--- src/rtl/sobel_window_stream.sv ---
// Builds 3x3 Sobel windows from a 3-row x WIN_W tile that is filled from GRP-pixel beats.
// Rows roll forward one per sweep; the sweep direction optionally alternates between rows.
module sobel_window_stream #(
    parameter int unsigned PIX_W      = 8,
    parameter int unsigned WIN_W      = 8,
    parameter int unsigned GRP        = 4,
    parameter int unsigned SERPENTINE = 1
) (
    input  logic                       clk,
    input  logic                       n_rst,
    input  logic                       start,
    input  logic                       in_valid,
    output logic                       in_ready,
    input  logic [GRP*PIX_W-1:0]       in_pixels,
    input  logic                       in_last,
    output logic                       win_valid,
    input  logic                       win_ready,
    output logic [9*PIX_W-1:0]         win_data,
    output logic [$clog2(WIN_W)-1:0]   win_col,
    output logic                       frame_done
);

    localparam int unsigned N_GRP  = WIN_W / GRP;
    localparam int unsigned GRP_CW = (N_GRP > 1) ? $clog2(N_GRP) : 1;
    localparam int unsigned COL_W  = $clog2(WIN_W);

    localparam logic [COL_W-1:0]  COL_FIRST = COL_W'(1);
    localparam logic [COL_W-1:0]  COL_LAST  = COL_W'(WIN_W - 2);
    localparam logic [GRP_CW-1:0] GRP_LAST  = GRP_CW'(N_GRP - 1);

    typedef enum logic [2:0] {
        S_IDLE,
        S_FILL3,
        S_SWEEP,
        S_ADVANCE,
        S_FILL1,
        S_DONE
    } state_t;

    state_t                state_q, state_d;
    logic [GRP_CW-1:0]     grp_q, grp_d;
    logic [1:0]            row_q, row_d;
    logic [COL_W-1:0]      col_q, col_d;
    logic                  dir_q, dir_d;
    logic                  last_q, last_d;
    logic                  in_ready_q, in_ready_d;
    logic                  win_valid_q, win_valid_d;
    logic                  frame_done_q, frame_done_d;
    logic [9*PIX_W-1:0]    win_data_q, win_data_d;
    logic [PIX_W-1:0]      tile_q [3][WIN_W];
    logic [PIX_W-1:0]      tile_d [3][WIN_W];

    logic                  in_fire;
    logic                  win_fire;
    logic [COL_W-1:0]      base;
    logic [COL_W-1:0]      idx;

    assign in_fire  = in_ready_q && in_valid;
    assign win_fire = win_valid_q && win_ready;

    // Next-state, tile update and output flags
    always_comb begin
        state_d = state_q;
        grp_d   = grp_q;
        row_d   = row_q;
        col_d   = col_q;
        dir_d   = dir_q;
        last_d  = last_q;
        tile_d  = tile_q;

        unique case (state_q)
            S_IDLE: begin
                if (start) begin
                    state_d = S_FILL3;
                    grp_d   = '0;
                    row_d   = 2'd2;
                    last_d  = 1'b0;
                end
            end
            S_FILL3, S_FILL1: begin
                if (in_fire) begin
                    for (int g = 0; g < int'(GRP); g++) begin
                        tile_d[row_q][COL_W'(int'(grp_q) * int'(GRP) + g)] =
                            in_pixels[g*PIX_W +: PIX_W];
                    end
                    if (in_last) last_d = 1'b1;
                    if (grp_q == GRP_LAST) begin
                        grp_d = '0;
                        if (row_q == 2'd0) begin
                            state_d = S_SWEEP;
                            col_d   = dir_q ? COL_LAST : COL_FIRST;
                        end else begin
                            row_d = row_q - 2'd1;
                        end
                    end else begin
                        grp_d = grp_q + GRP_CW'(1);
                    end
                end
            end
            S_SWEEP: begin
                if (win_fire) begin
                    if (col_q == (dir_q ? COL_FIRST : COL_LAST)) begin
                        state_d = last_q ? S_DONE : S_ADVANCE;
                    end else begin
                        col_d = dir_q ? (col_q - COL_W'(1)) : (col_q + COL_W'(1));
                    end
                end
            end
            S_ADVANCE: begin
                tile_d[2] = tile_q[1];
                tile_d[1] = tile_q[0];
                if (SERPENTINE != 0) dir_d = ~dir_q;
                state_d = S_FILL1;
                grp_d   = '0;
                row_d   = 2'd0;
                last_d  = 1'b0;
            end
            S_DONE: begin
                dir_d   = 1'b0;
                state_d = S_IDLE;
            end
            default: state_d = S_IDLE;
        endcase

        in_ready_d   = (state_d == S_FILL3) || (state_d == S_FILL1);
        win_valid_d  = (state_d == S_SWEEP);
        frame_done_d = (state_d == S_DONE);
    end

    // Window taken from next-cycle tile/column so it is aligned with win_valid and frozen on stall
    always_comb begin
        win_data_d = '0;
        base       = (col_d == '0) ? '0 : (col_d - COL_W'(1));
        idx        = base;
        for (int r = 0; r < 3; r++) begin
            for (int j = 0; j < 3; j++) begin
                idx = base + COL_W'(j);
                win_data_d[(3*r + j)*PIX_W +: PIX_W] = tile_d[r][idx];
            end
        end
    end

    always_ff @(posedge clk or negedge n_rst) begin
        if (!n_rst) begin
            state_q      <= S_IDLE;
            grp_q        <= '0;
            row_q        <= '0;
            col_q        <= '0;
            dir_q        <= 1'b0;
            last_q       <= 1'b0;
            in_ready_q   <= 1'b0;
            win_valid_q  <= 1'b0;
            frame_done_q <= 1'b0;
            win_data_q   <= '0;
            for (int r = 0; r < 3; r++) begin
                for (int c = 0; c < int'(WIN_W); c++) begin
                    tile_q[r][c] <= '0;
                end
            end
        end else begin
            state_q      <= state_d;
            grp_q        <= grp_d;
            row_q        <= row_d;
            col_q        <= col_d;
            dir_q        <= dir_d;
            last_q       <= last_d;
            in_ready_q   <= in_ready_d;
            win_valid_q  <= win_valid_d;
            frame_done_q <= frame_done_d;
            win_data_q   <= win_data_d;
            tile_q       <= tile_d;
        end
    end

    assign in_ready   = in_ready_q;
    assign win_valid  = win_valid_q;
    assign win_data   = win_data_q;
    assign win_col    = col_q;
    assign frame_done = frame_done_q;

endmodule

--- config.mk ---
export PLATFORM = ihp-sg13g2
export DESIGN_NAME = sobel_window_stream
export DESIGN_NICKNAME = d
export VERILOG_FILES = /design/src/rtl/sobel_window_stream.sv
export SDC_FILE = /design/constraint.sdc
export NUM_CORES = 1
export LEC_CHECK = 0
export BUFFER_PORTS_ARGS = -buffer_cell sg13g2_buf_4
export CAP_MARGIN = 10
export CORE_ASPECT_RATIO = 0.5
export CORE_UTILIZATION = 45
export CTS_CLUSTER_SIZE = 8
export DETAILED_ROUTE_END_ITERATION = 12
export PLACE_DENSITY = 0.65
export SYNTH_ARGS = -nofsm -noshare
export SYNTH_HDL_FRONTEND = slang
export SYNTH_SLANG_ARGS = --single-unit
--- constraint.sdc ---
create_clock -name clk -period 3.2 [get_ports clk]
set_clock_uncertainty 0.2 [all_clocks]
set_input_delay 0.16 -clock clk [delete_from_list [all_inputs] [get_ports clk]]
set_output_delay 0.16 -clock clk [all_outputs]
set_load 0.02 [all_outputs]
==> results of run 1 <==
Yosys cell counts (all sizes together):
cell type and number:
dfrbpq 246, nand2 168, mux2 129, buf 117
a21oi 113, o21ai 83, and2 79, a22oi 68
a221oi 60, inv 57, nor2 55, nand3 21
a21o 17, nor3 15, nand2b 6, nor2b 6
or2 5, mux4 4, nor4 4, or3 2
and3 1, nand3b 1, nand4 1, or4 1
xnor2 1, xor2 1
metal layers:
layer	vias to the layer above	part of all wire, %	track usage [%]
Metal1	5132	-	-
Metal4	18	2.5	0.02579
Metal3	317	52	18.37
Metal2	4913	45	21.02
Metal5	-	0.51	0.1235
where the power goes:
part | switching (mW) | total (mW) | internal [mW]
logic | 2.74 | 4.49 | 1.75
clock network | 0.926 | 2.79 | 1.87
registers | 0.285 | 5.75 | 5.47
total | 3.95 | 13.0 | 9.08
state kept, by name, summed over array words and instances (netlist names):
register / cells
win_col: 3
frame_done: 1
dir_q: 1
last_q: 1
row_q: 2
tile_q: 160
state_q: 3
grp_q: 1
in_ready: 1
win_data: 72
win_valid: 1
path summary, 6_finish.rpt:
kind | depth (start not counted) | to | from
setup / recovery | 14 | win_data[71] | in_valid
hold / removal | 2 | tile_q[18] | n_rst
setup reg to reg | 12 | win_data[71] | grp_q
hold reg to reg | 1 | tile_q[71] | tile_q[71]
max in group asynchronous | 5 | win_data[48] | n_rst
min in group clk | 5 | state_q[0] | win_ready
area by class of cell:
cell class / count / area, µm² / area share (%)
inverters: 57 / 328.4 / 1.217
multi-input cells: 841 / 9143 / 33.89
clock inverters: 1 / 7.258 / 0.02691
repair buffers: 329 / 3585 / 13.29
flip-flops and latches: 246 / 12050 / 44.68
clock buffers: 41 / 1860 / 6.894
layout by cell type, fill, tap and decap left out, drive strengths merged, types with 2 or more instances in the layout:
master / n
nor2: 55
nand2: 168
or2: 5
a21oi: 113
a21o: 17
mux4: 4
nor2b: 6
dlygate4sd3: 36
nand2b: 6
nor4: 4
and2: 79
nor3: 15
a22oi: 68
nand3: 21
buf: 334
a221oi: 60
o21ai: 83
dfrbpq: 246
or3: 2
mux2: 129
inv: 58
kinds of logic after synthesis:
logic type             share of synthesized area [%]
AO/OA/AOI/OAI                                  15.87
XOR/XNOR                                      0.1275
AND/OR/NAND/NOR                                13.20
flip-flops                                     52.93
buffers and inverters                          6.933
multiplexers                                   10.95
critical path, stage by stage:
cell and delay, ps:
dlygate4sd3_1 350, buf_4 100, nand3_1 200, nor3_2 200
nand2_1 110, a221oi_1 490, buf_1 300, buf_1 190
buf_2 160, buf_1 210, nor2_1 80, a21oi_1 70
a21oi_1 80, a22oi_1 110
==> summary.md, run 1 <==
| Metric | Value |
|---|---|
| TritonCTS Buffers | `40` |
| First-pass GRT wire length | `about 79000 µm` |
| Fillers | `around 2600` |
| Distinct cells, synth | `36` |
| Synth-to-Final Area Change | `18.45%` |
| Fin crit share | `roughly nine tenths` |
| Area after DPL | `~0.025 mm²` |
| Die Span X | `between 300 and 400 µm` |
| TritonCTS clock tree | `done` |
| Post-Syn Nets | `around 1300` |
| Final setup vio count | `0` |
| PortBufs | `around 120` |
| Sequential area share after synthesis | `52.93%` |
| Final worst slack | `about 310 ps` |
| Placed cells | `~1400` |
| Most area-consuming cells after synthesis | `dfrbpq_1 53%, mux2_1 10%, nand2_1 5.4%, a21oi_1 4.4%, a221oi_1 3.8%` |
| Total congestion overflow | `0` |
| Yosys warns | `1` |
| Worst-case clock buffer depth | `3` |
| Yosys top cell by area | `dfrbpq_1` |
| Hold_ws | `a little under 70 ps` |
| Critical Path RT | `3120 ps` |
| Post-route ant nets | `0` |
| CP max FO | `8` |
| Synth Area per Inst | `~18 µm²` |
| Cell count after synthesis | `between 1000 and 1500` |
| Count of hold-fix buffers inserted at cts | `36` |
| N_diodes | `0` |
| Final #Nets | `approximately 1600` |
| Site row count | `41` |
| Critical path endpoint category | `flop` |
| Num tapcells | `0` |
| Minimum clock period | `2890 ps` |
| TNS Setup | `0 ps` |
| CTS sink cnt | `246` |
| Tot Pwr | `between 10 and 15 mW` |
| Avg WL per Cell | `approximately 34 µm` |
| Full die area | `roughly 0.07 mm²` |
| DR vias/cell | `slightly below 7` |
| Max Cap Viol | `0` |
| Vias | `slightly above 10000` |
| Metal3 WL post-DR | `between 20000 and 30000 µm` |
| RSZ-0062 raised after global routing | `no` |
| Root Driver | `buf_16` |
| Worst VDD drop | `between 0.01 and 0.015 V` |
| Final hold viol count | `0` |
| Dpl hpwl | `roughly 40000 µm` |
| Largest net degree at the start of global routing | `9` |
| Die Y | `194.1 µm` |
| Initial core utilization | `a little under half` |
| Mapped Area | `approximately 0.023 mm²` |
| Initial DRC count | `between 700 and 800` |
| Core Area | `roughly 0.049 mm²` |
| DRC | `0` |
| Share of post-route cells with drive strength above 1 | `about an eighth` |
| # IOs | `116` |
| P_leak | `approximately 1600 nW` |
| CTS clk-pin slew, worst paths | `about 30 ps` |
| Worst-Margin Slew | `569.8 ps` |
| 1st-pass router iterations | `4` |
| Setup Buffers After CTS | `0` |
| Post_cts resized | `0` |
| Final max-slew violation count | `0` |
| Status | `complete, no violations` |
| Peak Freq | `0.3461 GHz` |
| Metal4 wire len | `1294 µm` |
| RePlAce Congestion | `between 0.4 and 0.5` |
| Slew HR | `77.28%` |
| Clock latency at the later pin of the worst-skew pair | `between 200 and 300 ps` |
| Htree depth | `3` |
| GR Util All Layers | `about a tenth` |
| Register bit total from synthesis | `between 200 and 250` |
| Critical path class | `primary input to flop` |
| Dpl ws | `roughly 460 ps` |
| Routed WL | `about 52000 µm` |
| Max-fanout violation count | `0` |
| Initial antenna violation count | `0` |
| Arrival @ worst endpoint | `around 2800 ps` |
| DRT Metal2 WL | `about 23000 µm` |
| Setup crit start kind | `primary input` |
| R2r setup slk | `about 360 ps` |
| Hold WC Path Type | `primary input to asynchronous set/reset pin` |
| PwrDens | `483.2 mW/mm²` |
| Layout Utilization | `a little over half` |
| Finished Layout Cells | `1515` |
| Top cell type's share of synthesized area | `a little over half` |
| Non-Filler Cell Area, Final | `between 0.02 and 0.03 mm²` |
| Number of global-route vias before repair | `~11000` |
(Power assumes the default switching activity.)
==> run 2, diff against run 1 <==
Settings changed: CORE_UTILIZATION 45 to 49, PLACE_DENSITY 0.65 to 0.7, SLEW_MARGIN set to 40.
==> run 2 against run 1 <==
  * Sequential power hardly changed
  * Power is 0.20% higher
  * Cell area hardly changed
  * Largest power group unchanged
  * Combinational power hardly changed
  * Global-route usage is 0.83 points higher
  * Critical endpoint unchanged
  * Non-clock buffer count stayed put
  * Maximum frequency is 3.5% higher
  * Final cell count stayed put
  * Flip-flop and latch count stayed put
  * Core utilization is 5.3 points higher
  * Via count is 2.1% higher
==> summary.md, run 2 (synthesis results as in run 1) <==
| Metric | Value |
|---|---|
| DR vias/cell | `6.993` |
| # IOs | `approximately 120` |
| Max-fanout violation count | `0` |
| First-pass GRT wire length | `80370 µm` |
| Full die area | `0.06371 mm²` |
| Total congestion overflow | `0` |
| R2r setup slk | `just over 400 ps` |
| Crit path to | `win_data[71]` |
| Hold_ws | `roughly 40 ps` |
| Fin crit share | `87.28%` |
| Area of the multi-input gates | `about 0.0091 mm²` |
| P_int | `9.076 mW` |
| RSZ-0062 raised after global routing | `no` |
| Worst r2r src | `state_q[2]` |
| Cell with the largest stage delay on the worst path | `a221oi_1` |
| Arrival @ worst endpoint | `roughly 2700 ps` |
| Leading cell types in the layout, fill and taps excluded | `246 x dfrbpq_1, 172 x buf_1, 168 x nand2_1` |
| PwrDens | `about 480 mW/mm²` |
| Worst Reg-to-Reg Cells | `14` |
| Most used cell, CP | `buf_1` |
| Critical Path, Cell by Cell | `buf_1 -> nand2b_1 -> nor3_1 -> o21ai_1 -> a221oi_1 -> buf_2 -> buf_1 -> buf_1 -> buf_1 -> buf_1 -> nor2_1 -> a21oi_1 -> a21oi_1 -> a22oi_1` |
| Peak Freq | `between 0.3 and 0.4 GHz` |
| Fillers | `2224` |
| Max reg flops | `160` |
| Number of global-route vias before repair | `around 11000` |
| Post-route ant nets | `0` |
| Final setup vio count | `0` |
| Net load switching power | `~4.0 mW` |
| CP peak stage delay | `about 260 ps` |
| Clock power share | `between 20% and 30%` |
| Vias | `10594` |
| Initial core utilization | `between 50% and 60%` |
| Worst VDD drop | `between 0.009 and 0.01 V` |
| Worst-case clock buffer depth | `3` |
| WP depth | `14` |
| Dpl hpwl | `~41000 µm` |
| Buf+Inv Stages, Crit Path | `6` |
| Hold WC Path Type | `primary input to flop` |
| Flop pwr share | `between 40% and 50%` |
| Root Driver | `buf_16` |
| Setup crit start kind | `flop` |
| Status | `complete, no violations` |
| Register area | `roughly 0.012 mm²` |
| Num tapcells | `0` |
| Initial antenna violation count | `0` |
| Max Cap Viol | `0` |
| Initial DRC count | `between 800 and 900` |
| Minimum clock period | `about 2800 ps` |
| Share of post-route cells with drive strength above 1 | `around an eighth` |
| RePlAce Congestion | `between 0.5 and 0.6` |
| Largest register by flop count | `tile_q` |
| GR Util All Layers | `approximately a tenth` |
| TritonCTS Buffers | `40` |
| TritonCTS clock tree | `done` |
| Final hold viol count | `0` |
| Clock latency at the later pin of the worst-skew pair | `roughly 260 ps` |
| Worst-Margin Slew | `between 400 and 500 ps` |
| TNS Setup | `0 ps` |
| Largest net degree at the start of global routing | `9` |
| Critical path class | `flop to flop` |
| PortBufs | `about 120` |
| CTS sink cnt | `between 200 and 250` |
| Avg WL per Cell | `about 35 µm` |
| Routed WL | `~53000 µm` |
| Setup Buffers After CTS | `0` |
| Final max-slew violation count | `0` |
| Core Area | `0.04486 mm²` |
| Synth-to-Final Area Change | `18.34%` |
| Die Y | `around 190 µm` |
| Commonest non-fill, non-tap cell in the layout | `dfrbpq_1` |
| P_leak | `1323 nW` |
| CTS clk-pin slew, worst paths | `30 ps` |
| Combinational share of power | `between 30 and 40%` |
| Critical path endpoint category | `flop` |
| Die Span X | `around 340 µm` |
| Sw Ratio | `30.49%` |
| Critical Path RT | `3130 ps` |
| Site row count | `39` |
| 1st-pass router iterations | `5` |
| Slew HR | `between 80% and 90%` |
| FF-to-FF End | `win_data[71]` |
| Htree depth | `3` |
| DRC | `0` |
| CP max FO | `8` |
| Final #Nets | `between 1500 and 2000` |
| CP top delay family | `buffers and inverters` |
| N_diodes | `0` |
| CP startpoint | `state_q[2]` |
[run 2: worst min-delay path by stage]
stage / depth (start not counted) / startpoint / end
after floorplan: 0 / n_rst / dir_q
after global placement: 1 / tile_q[71] / tile_q[71]
after detailed placement: 1 / tile_q[66] / tile_q[66]
after CTS: 3 / in_pixels[20] / tile_q[172]
after global routing: 3 / in_pixels[20] / tile_q[44]
final: 3 / in_pixels[20] / tile_q[44]
[run 2: layer usage]
metal / wire length [µm] / vias to the layer above / global-route usage [%] / part of all wire [%]
Metal1: - / 5135 / - / -
Metal2: 23220 / 5019 / 22.49 / 44
Metal3: 27310 / 419 / 19.97 / 52
Metal4: 2149 / 21 / 0.3467 / 4.1
Metal5: 204 / - / 0.03193 / 0.39
[run 2: worst min-delay path, cell delays in order]
cell and delay (ps):
buf_4 100, a221oi_1 130, inv_1 50
[run 2: stage by stage]
step	std cells	power [mW]	setup WS (ps)	utilization (%)	cell area (µm²)
after global routing	1515	13.58	131.0	60.07	26950
after floorplan	1261	8.779	1363	-	22770
after global placement	1437	10.03	528.9	54.60	24490
after detailed placement	1437	10.11	476.8	54.60	24490
final	1515	13.06	406.9	60.07	26950
after CTS	1515	12.97	459.7	60.07	26950
[run 2: area by class of cell]
| class | count | share of cell area [%] |
|---|---|---|
| Timing Repair Buffer | 329 | 13.21 |
| Multi-Input combinational cell | 841 | 33.93 |
| Clock inverter | 1 | 0.02693 |
| Inverter | 57 | 1.219 |
| Clock buffer | 41 | 6.901 |
| Sequential cell | 246 | 44.72 |
[run 2: what timing repair did]
action	CTS	global route
gates resized for setup	0	0
hold buffers	36	0
endpoints found under the setup margin	0	0
endpoints found under the hold margin	62	0
[run 2: power by group through the flow]
| stage | sequential, mW | clock, mW | combinational [mW] |
|---|---|---|---|
| after detailed placement | 5.78 | 0 | 4.33 |
| after global routing | 5.82 | 2.91 | 4.86 |
| after global placement | 5.77 | 0 | 4.25 |
| after floorplan | 5.84 | 0 | 2.94 |
| after CTS | 5.76 | 2.81 | 4.40 |
| final | 5.77 | 2.81 | 4.49 |
==> run 3, diff against run 2 <==
--- a/config.mk
+++ b/config.mk
@@ -6,4 +6,5 @@
 export NUM_CORES = 1
 export LEC_CHECK = 0
+export ABC_AREA = 1
 export BUFFER_PORTS_ARGS = -buffer_cell sg13g2_buf_4
 export CAP_MARGIN = 10
@@ -12,5 +13,5 @@
 export CTS_CLUSTER_SIZE = 8
 export DETAILED_ROUTE_END_ITERATION = 12
-export PLACE_DENSITY = 0.7
+export PLACE_DENSITY = 0.69
 export SLEW_MARGIN = 40
 export SYNTH_ARGS = -nofsm -noshare
==> constraint.sdc (replaced) <==
create_clock -name clk -period 3.2 [get_ports clk]
set_clock_uncertainty 0.2 [all_clocks]
set_input_delay 0.16 -clock clk [delete_from_list [all_inputs] [get_ports clk]]
set_output_delay 0.16 -clock clk [all_outputs]
set_load 0.05 [all_outputs]
==> run 3 against run 2 <==
  * Routed wire length up 9.9%
  * Global-route usage up 0.47 points
  * Critical path type unchanged
  * Count of clock-buffer cells in the layout unchanged
  * Hold slack better by 18 ps
  * Register-to-register slack better by 120 ps
==> summary.md, run 3 <==
| Metric | Value |
|---|---|
| Status | `complete, no violations` |
| Post-route ant nets | `0` |
| Final max-slew violation count | `0` |
| PortBufs | `115` |
| DR vias/cell | `~6.0` |
| Routed WL | `between 50000 and 60000 µm` |
| Synth Area per Inst | `~14 µm²` |
| Clock latency at the later pin of the worst-skew pair | `approximately 260 ps` |
| Worst VDD drop | `0.02294 V` |
| Commonest non-fill, non-tap cell in the layout | `nand2_1` |
| Core Area | `between 0.04 and 0.05 mm²` |
| Worst Reg-to-Reg Cells | `17` |
| Commonest cells post-synth | `349 x nand2_1, 246 x dfrbpq_1, 232 x inv_1` |
| 1st-pass router iterations | `5` |
| Minimum clock period | `2670 ps` |
| Critical path endpoint category | `flop` |
| Initial core utilization | `between 50% and 60%` |
| CP startpoint | `state_q[1]` |
| Leading cell types in the layout, fill and taps excluded | `349 x nand2_1, 246 x dfrbpq_1, 232 x inv_1` |
| Distinct cells, synth | `28` |
| Max-fanout violation count | `0` |
| CP max FO | `8` |
| Die Span X | `about 350 µm` |
| Setup crit start kind | `flop` |
| Tot Pwr | `roughly 16 mW` |
| Avg WL per Cell | `28.22 µm` |
| Largest register by flop count | `tile_q` |
| GR Util All Layers | `around 11%` |
| R2r setup slk | `530 ps` |
| Worst-case clock buffer depth | `3` |
| Initial antenna violation count | `0` |
| Max reg flops | `160` |
| P_leak | `about 1400 nW` |
| Slew HR | `83.12%` |
| Final #Nets | `about 2100` |
| RePlAce Congestion | `around 0.49` |
| PwrDens | `between 500 and 600 mW/mm²` |
| Final hold viol count | `0` |
| Synth-to-Final Area Change | `16.75%` |
| Fin crit share | `between 80% and 90%` |
| Vias | `between 10000 and 15000` |
| Synth Flop Type | `dfrbpq_1` |
| TritonCTS Buffers | `40` |
| CTS sink cnt | `246` |
| Top cell type's share of synthesized area | `48.91%` |
| TritonCTS clock tree | `done` |
| DRC | `0` |
| Cell count after synthesis | `1786` |
| # IOs | `between 100 and 150` |
| Most area-consuming cells after synthesis | `dfrbpq_1 49%, nand2_1 10%, o21ai_1 6.7%, nor2_1 6.5%, nand3_1 6.3%` |
| Number of global-route vias before repair | `between 10000 and 15000` |
| Register bit total from synthesis | `between 200 and 250` |
| First-pass GRT wire length | `between 80000 and 90000 µm` |
| RSZ-0062 raised after global routing | `no` |
| Hold WC Path Type | `primary input to flop` |
| Yosys top cell by area | `dfrbpq_1` |
| Final setup vio count | `0` |
| Area after DPL | `around 0.026 mm²` |
| Full die area | `around 0.068 mm²` |
| Max Cap Viol | `0` |
| Non-Filler Cell Area, Final | `about 0.029 mm²` |
| Arrival @ worst endpoint | `approximately 2600 ps` |
| FF-to-FF End | `win_data[64]` |
| Initial DRC count | `between 700 and 800` |
| Setup Buffers After CTS | `0` |
| Htree depth | `3` |
| Critical path class | `flop to flop` |
| Num tapcells | `0` |
| N_diodes | `0` |
| Die Y | `roughly 190 µm` |
| CTS clk-pin slew, worst paths | `around 20 ps` |
| Critical Path RT | `approximately 3100 ps` |
| Dpl hpwl | `approximately 46000 µm` |
| Worst-Margin Slew | `423.1 ps` |
| Yosys warns | `1` |
| Worst r2r src | `state_q[1]` |
| Crit path to | `win_data[64]` |
| Share of post-route cells with drive strength above 1 | `about a tenth` |
| Site row count | `~40` |
| Mapped Area | `0.02464 mm²` |
| Sequential area share after synthesis | `between 40% and 50%` |
| Post-Syn Nets | `around 1800` |
| Largest net degree at the start of global routing | `9` |
| TNS Setup | `0 ps` |
| Root Driver | `buf_16` |
| Peak Freq | `about 0.37 GHz` |
| Total congestion overflow | `0` |
| Most instantiated library cell after synthesis | `nand2_1` |
==> run 3: routing by layer <==
layer | vias up | part of all wire, % | track usage [%] | wire length (µm)
Metal1 | 6372 | - | - | -
Metal2 | 5706 | 44 | 23.28 | 25430
Metal3 | 341 | 52 | 21.11 | 30510
Metal4 | 6 | 3.5 | 0.1848 | 2046
Metal5 | - | 0.26 | 0.06566 | 150
==> run 3: critical path: stages, from the launching register on <==
cell and delay, ps:
dfrbpq_1 210, inv_2 70, nand3_1 80, nand2_1 180, buf_1 210, buf_1 200
buf_1 190, buf_1 190, buf_1 180, buf_1 170, nand3_1 150, o21ai_1 90
a21oi_1 90, nand2_1 60, nand2_1 80, nand2_1 50, nand3_1 100, nand2_1 50
==> run 3: worst min path at each step <==
stage	endpoint	slack, ps	cells after the start	from
CTS	grp_q	30	5	in_valid
floorplan	dir_q	60	0	n_rst
global placement	tile_q[71]	80	2	tile_q[71]
global route	grp_q	50	5	in_valid
finish	grp_q	60	5	in_valid
detailed placement	tile_q[71]	80	2	tile_q[71]
==> run 3: per-stage QoR <==
stage / hold WS, ps / setup slack [ps] / instances / utilization [%]
floorplan: 57.01 / 1366 / 1786 / -
detailed placement: 81.23 / 584.5 / 1985 / 53.70
global route: 51.90 / 250.7 / 2060 / 58.60
global placement: 75.92 / 693.0 / 1985 / 53.70
CTS: 25.58 / 569.2 / 2060 / 58.60
finish: 58.20 / 529.8 / 2060 / 58.60
==> run 3: what timing repair did <==
item,CTS,global route
resized for setup,0,0
hold buffers,33,0
endpoints found under the setup margin,0,0
hold endpoints to repair,46,0
==> run 3: final cells by class <==
cell class                 count  area [µm²]
multi-input combinational   1181        9820
timing repair buffer         348        3667
sequential                   246       12050
inverter                     243        1364
clock buffer                  41        1860
fill                        2686       20330
clock inverter                 1       7.258
==> run 3: cell families (layout without fill, tap and decap cells) <==
family | after synthesis | in the layout | share of synthesized area (%)
AOI/OAI and AO/OA | 321 | 321 | 11.96
xor gates and xnor gates | 2 | 2 | 0.1178
buffers and inverters | 359 | 633 | 11.24
DFF | 246 | 246 | 48.91
and+or+nand+nor | 858 | 858 | 27.77
==> run 3: power by group <==
group	internal, mW	total, mW	switching (mW)
logic	2.21	7.56	5.35
registers	5.73	5.96	0.233
clock network	1.87	2.81	0.947
